==> config.mk <==
export PLATFORM = ihp-sg13g2
export DESIGN_NAME = pwm_deadtime
export DESIGN_NICKNAME = d
export VERILOG_FILES = /design/src/rtl/pwm_pkg.sv /design/src/rtl/pwm_deadtime.sv
export SDC_FILE = /design/constraint.sdc
export NUM_CORES = 1
export LEC_CHECK = 0
export ABC_AREA = 1
export BUFFER_PORTS_ARGS = -buffer_cell sg13g2_buf_2
export CORE_ASPECT_RATIO = 1.5
export CORE_MARGIN = 30
export CORE_UTILIZATION = 27
export CTS_CLUSTER_SIZE = 8
export DETAILED_ROUTE_END_ITERATION = 6
export PLACE_DENSITY = 0.41
export SLEW_MARGIN = 15
export SYNTH_ARGS = -nofsm -noshare
export SYNTH_HDL_FRONTEND = slang
export SYNTH_SLANG_ARGS = --single-unit
==> constraint.sdc <==
create_clock -name clk_i -period 0.9 [get_ports clk_i]
set_input_delay 0.045 -clock clk_i [delete_from_list [all_inputs] [get_ports clk_i]]
set_output_delay 0.045 -clock clk_i [all_outputs]
set_load 0.1 [all_outputs]
==> src/rtl/pwm_pkg.sv <==
// Shared definitions for the PWM generator chain: state encoding and default widths.
package pwm_pkg;

  localparam int PWM_DT_W = 8;

  typedef enum logic [2:0] {
    OFF    = 3'd0,
    LO     = 3'd1,
    DEAD_R = 3'd2,
    HI     = 3'd3,
    DEAD_F = 3'd4
  } dt_state_e;

endpackage

==> src/rtl/pwm_deadtime.sv <==
// Complementary high/low gate-drive pair from a single PWM input, with a
// programmable dead band on every transition and a sticky fault shutdown.
module pwm_deadtime
  import pwm_pkg::*;
#(
  parameter int DT_W = PWM_DT_W
) (
  input  logic            clk_i,
  input  logic            rst_i,
  input  logic            en_i,
  input  logic [DT_W-1:0] dt_i,
  input  logic            pwm_i,
  input  logic            fault_i,
  input  logic            fault_clr_i,
  output logic            hi_o,
  output logic            lo_o,
  output logic            fault_o
);

  dt_state_e       state_q, state_d;
  logic [DT_W-1:0] cnt_q, cnt_d;
  logic [DT_W-1:0] dt_eff;
  logic            pwm_q;
  logic            fault_q, fault_d;
  logic            hi_q, lo_q;
  logic            kill;

  assign dt_eff  = (dt_i == '0) ? DT_W'(1) : dt_i;
  // Shutdown acts on the raw inputs so it is not delayed by the pwm flop.
  assign kill    = fault_i | fault_q | ~en_i;
  assign fault_d = fault_i | (fault_q & ~fault_clr_i);

  always_comb begin
    state_d = state_q;
    cnt_d   = cnt_q;
    if (kill) begin
      state_d = OFF;
      cnt_d   = '0;
    end else begin
      case (state_q)
        OFF: begin
          state_d = pwm_q ? DEAD_R : DEAD_F;
          cnt_d   = dt_eff;
        end
        LO: if (pwm_q) begin
          state_d = DEAD_R;
          cnt_d   = dt_eff;
        end
        HI: if (!pwm_q) begin
          state_d = DEAD_F;
          cnt_d   = dt_eff;
        end
        DEAD_R: begin
          if (!pwm_q) begin
            state_d = DEAD_F;
            cnt_d   = dt_eff;
          end else if (cnt_q == DT_W'(1)) begin
            state_d = HI;
            cnt_d   = '0;
          end else begin
            cnt_d   = cnt_q - DT_W'(1);
          end
        end
        DEAD_F: begin
          if (pwm_q) begin
            state_d = DEAD_R;
            cnt_d   = dt_eff;
          end else if (cnt_q == DT_W'(1)) begin
            state_d = LO;
            cnt_d   = '0;
          end else begin
            cnt_d   = cnt_q - DT_W'(1);
          end
        end
        default: begin
          state_d = OFF;
          cnt_d   = '0;
        end
      endcase
    end
  end

  // Outputs decode the next state so they move on the same edge as the FSM.
  always_ff @(posedge clk_i) begin
    if (rst_i) begin
      state_q <= OFF;
      cnt_q   <= '0;
      pwm_q   <= 1'b0;
      fault_q <= 1'b0;
      hi_q    <= 1'b0;
      lo_q    <= 1'b0;
    end else begin
      state_q <= state_d;
      cnt_q   <= cnt_d;
      pwm_q   <= pwm_i;
      fault_q <= fault_d;
      hi_q    <= (state_d == HI);
      lo_q    <= (state_d == LO);
    end
  end

  assign hi_o    = hi_q;
  assign lo_o    = lo_q;
  assign fault_o = fault_q;

endmodule

# Yosys cells after proc, flatten, opt, wreduce, memory -nomap -nowiden
# Index checks and enable logic that the tools add are counted.
# classes
bitwise_logic	6
mux	16
n_reduce_logical	4
addsub	1
n_eq_ne	9
# ops
operator	n
$mux W8	6
$pmux W8 S5	1
$mux W3	8
$pmux W3 S5	1
$eq A3 B2 Y1 const B	3
$eq A8 B1 Y1 const B	1
$logic_not A8 Y1	1
$sub A8 B1 Y8 const B	1
$eq A3 B1 Y1 const B	2
$ne A2 B2 Y1 const B	2
$eq A3 B3 Y1 const B	1
$logic_not A3 Y1	1
$or A1 B1 Y1	3
$not A1 Y1	2
$reduce_and A2 Y1	1
$reduce_or A2 Y1	1
$and A1 B1 Y1	1
# word_totals
regBits	15
word_cells	42
input_bits	14
output_inout_bits	3

# Longest topological paths before layout
# depth
depth_word	6
depth_mapped	9
ltp_nobuf	8

# Least setup slack after synthesis
# Ideal clock, no wire load.
# synth_timing
kind	reg-to-reg
startpoint	register fault_q, in the netlist fault_o
endpoint	register hi_q, in the netlist hi_o
arrival_ns	0.877
stages_incl_launch_ff	5
required_ns	0.770
path_slack_ns	-0.107
n_path_buf	0
setup_ns	0.130
path_cell_list	dfrbpq_1 nand3b_1 nor2_2 inv_2 nor3_1
# synth_between
elab_chain_len	4
# synth_rtl
item	line	text
start: declaration	pwm_deadtime.sv:24	logic fault_q, fault_d;
start signal: assignment	pwm_deadtime.sv:96	fault_q <= fault_d;
$or A1 B1 Y1 (2 in series)	pwm_deadtime.sv:30	assign kill = fault_i | fault_q | ~en_i;
$mux W3	pwm_deadtime.sv:36	if (kill) begin
$eq A3 B2 Y1	pwm_deadtime.sv:97	hi_q <= (state_d == HI);
end signal: assignment	pwm_deadtime.sv:97	
end: declaration	pwm_deadtime.sv:25	logic hi_q, lo_q;
# Every way passes these cells.
# A chain may end at the register's enable or synchronous reset.

# Final worst setup path
# layout_timing
startpoint	register pwm_q
endpoint	register cnt_q[4]
# layout_between
elab_chain_len	2
elab_cells_between_ends	6
classes_between	eq/ne (2); mux (3); reduce/logical (1)
# layout_rtl
item	line	text
start: declaration	pwm_deadtime.sv:23	logic pwm_q;
start signal: assignment	pwm_deadtime.sv:95	pwm_q <= pwm_i;
$mux W8, or another cell as far along	pwm_deadtime.sv:65	if (pwm_q) begin
$pmux W8 S5 or $reduce_and A2 Y1 (tied branches)	-	
end signal: assignment	pwm_deadtime.sv:94	cnt_q <= cnt_d;
end: declaration	pwm_deadtime.sv:21	logic [DT_W-1:0] cnt_q, cnt_d;
# Several ways; a longest one is shown, not always the timed one.

==> metrics.md <==
| Metric | Value |
|---|---|
| Max-fanout violation count | `0` |
| Reg power frac | `between 60% and 70%` |
| Die Footprint | `approximately 20000 um^2` |
| Skew final | `0.00809 ns` |
| CP dominant cell by count | `nor2_1` |
| Seq/Total Area, Yosys | `43.6%` |
| Largest net degree at the start of global routing | `9` |
| Die Y-Extent | `157 um` |
| Chip width | `between 100 and 150 um` |
| PD cells | `639 nW/um^2` |
| Endpoints failing hold | `0` |
| Global-route wire length before repair | `5830 um` |
| Critical path peak fanout | `5` |
| Pleak | `237 nW` |
| Internal Power | `~0.0012 W` |
| Vias | `around 950` |
| Largest cells by area after synthesis | `dfrbpq_1 44%, nand2_1 8.2%, o21ai_1 8.1%` |
| CTS Buffer Depth | `2` |
| N_taps | `0` |
| Peak supply drop | `0.00331 V` |
| Worst r2r path cells | `9` |
| Final setup violation count | `0` |
| Final Cycle Share | `99.4%` |
| FF+latch count, synth | `15` |
| CP max stage delay | `about 0.2 ns` |
| RSZ-0062 raised after global routing | `true` |
| Slowest cell on the critical path | `dfrbpq_2` |
| Hold Path Sink | `cnt_q[3]` |
| Syn Inst Count | `126` |
| Area delta synth->final | `40.8%` |
| Skew-Pair Late Insertion Delay | `0.19 ns` |
| Critical Path RT | `0.97 ns` |
| DRT Wirelength | `3800 um` |
| Startpoint Class | `register` |
| Mean Syn Cell Area | `13.4 um^2` |
| Final worst slack | `0.00515 ns` |
| Rows | `25` |
| RR Startpoint | `pwm_q` |
| Comb power frac | `10.9%` |
| Mapped Area | `1680 um^2` |
| Initial antenna violation count | `0` |
| Maxcap violations | `0` |
| Rel. slew slack | `91.3%` |
| All-Layer GR Usage | `2.81%` |
| Post-DRT Antenna Nets | `0` |
| Most frequent cell after synthesis | `nand2_1` |
| 1st-pass router iterations | `4` |
| Commonest cells in the netlist | `19 x nand2_1, 18 x nor2_1, 15 x dfrbpq_1, 15 x o21ai_1, 12 x a21oi_1` |
| Vias/cell | `slightly below 5` |
| Max Fclk | `1120 MHz` |
| Number of H-tree levels | `2` |
| Total power | `0.00152 W` |
| Post-synth top flop | `dfrbpq_1` |
| Nets@finish | `205` |
| Yosys warnings | `1` |
| Final HPWL DP | `2970 um` |
| Yosys top cell area share | `43.6%` |
| Clock power frac | `around 28%` |
| Cell area after layout | `between 2000 and 2500 um^2` |
| HP Start | `dt_i[3]` |
| PortBufs | `16` |
| Cell variety after synth | `22` |
| Switching Share | `18.6%` |
| Place WS | `-0.0195 ns` |
| Worst Tran Pin Value | `0.217 ns` |
| Status | `finished, final reports clean` |
| Starting Density | `27.9%` |
| DRC Markers | `0` |
| Hold Crit Depth | `3` |
| Clock Pin Slew Worst Setup and Hold Paths | `0.04 ns` |
| Worst path cell trace | `inv_2 -> buf_2 -> nand3_1 -> nand2_2 -> buf_8 -> o21ai_1 -> nand2_1 -> nor2_1 -> nor2_1` |
| Fin Hold WS | `0.0463 ns` |
| Crit path time final | `0.895 ns` |
| GRT overflow | `0` |
| Min-delay worst type | `primary input to register` |
| Endpoint class of the critical path | `register` |
| Placement Cell Area | `2110 um^2` |
| Share of cells above drive strength 1 | `29.7%` |
| Total CTS buffers | `5` |
| Final GP Congestion | `just under 0.5` |
| Reg2reg end | `cnt_q[4]` |
| Antenna Cells | `0` |
| FF-to-FF setup slack | `0.005 ns` |
| Setup_tns | `0 ns` |
| Vias in the first global route | `916` |
| Critical path data arrival time | `just under 1 ns` |
| # clock sinks | `15` |
| DRT iter0 DRCs | `31` |
| Clock root cell | `buf_4` |
| Core Area | `6030 um^2` |
| Psw | `approximately 0.00028 W` |
| Final number of max-transition violations | `0` |
| Io pins | `17` |
| CP Class | `register to register` |
| Drt wl/cell | `19.8 um` |
| Leading area contributor after synthesis | `dfrbpq_1` |
| CTS tree | `done` |
## power by group through the flow
stage / registers, W / clock network [W] / logic, W
floorplan: 0.000947 / 0 / 0.0000771
CTS: 0.000931 / 0.000436 / 0.000153
global placement: 0.000939 / 0 / 0.000144
global route: 0.000933 / 0.000459 / 0.000183
detailed placement: 0.000939 / 0 / 0.000145
finish: 0.000932 / 0.000418 / 0.000166
## layout make-up
cell class	instances	area [um^2]
Fill cell	408	3660
Multi-Input combinational cell	93	847
Sequential cell	15	749
Timing Repair Buffer	46	472
Tie cell	15	109
Inverter	15	102
Clock buffer	7	87.1
Clock inverter	1	5.44
## critical path, delay by kind of cell (launching register included)
family	cells	cell delay [ns]
AOI/OAI and AO/OA	1	0.06
buffers and inverters	3	0.20
DFF	1	0.20
and+or+nand+nor	5	0.31
## timing repair
action,4_1_cts,5_1_grt
pin swaps,3,6
hold buffers,2,0
hold endpoints to repair,2,0
setup endpoints to repair,10,11
resized for setup,5,14
setup buffers,3,5
## registers in the layout, indices dropped and copies added, names as in the netlist
name,flops
pwm_q,1
fault_o,1
hi_o,1
cnt_q,8
lo_o,1
state_q,3
## kinds of logic after synthesis
family | count (synthesis) | synth area share (%)
buffers and inverters | 17 | 7.33
DFF | 15 | 43.6
and+or+nand+nor | 63 | 31.7
xor gates and xnor gates | 1 | 0.862
AOI/OAI and AO/OA | 29 | 16.1
other | 1 | 0.431
## cells in the final DEF, fill, tap and decap left out
master	count
buf_1	23
inv_1	11
nand3b_1	2
buf_2	17
a21oi_1	12
buf_4	6
nor2b_1	3
nor3_1	2
tiehi	15
nand2_2	5
nand3_1	5
nor2_2	7
dfrbpq_2	8
nand4_1	2
nor2_1	16
xor2_1	1
inv_4	3
nand2_1	17
o21ai_1	15
buf_8	5
a21oi_2	1
dfrbpq_1	7
a22oi_1	1
nor2b_2	1
inv_2	2
nand2b_1	1
dlygate4sd3_1	2
nor3_2	2
## stage by stage
step	instances	utilization [%]
2_1_floorplan	140	-
3_3_place_gp	175	35.0
3_5_place_dp	175	35.0
4_1_cts	188	37.6
5_1_grt	192	39.3
6_report	192	39.3
## worst max path at each step
stage,depth (start not counted),start,to
2_1_floorplan,4,fault_o,hi_o
5_1_grt,5,cnt_q[1],cnt_q[3]
4_1_cts,7,state_q[2],hi_o
6_report,9,pwm_q,cnt_q[4]
3_5_place_dp,9,state_q[2],cnt_q[2]
3_3_place_gp,9,pwm_q,cnt_q[2]
## metal layers
metal | GRT usage (%) | part of all wire (%) | vias to the layer above | routed length (um)
Metal1 | - | - | 539 | -
Metal2 | 7.78 | 62 | 405 | 2370
Metal3 | 3.97 | 37 | 10 | 1410
Metal4 | 0 | 0.61 | 0 | 23
Metal5 | 0 | 0 | - | 0
Note: power is estimated with default switching activity, not from simulation.
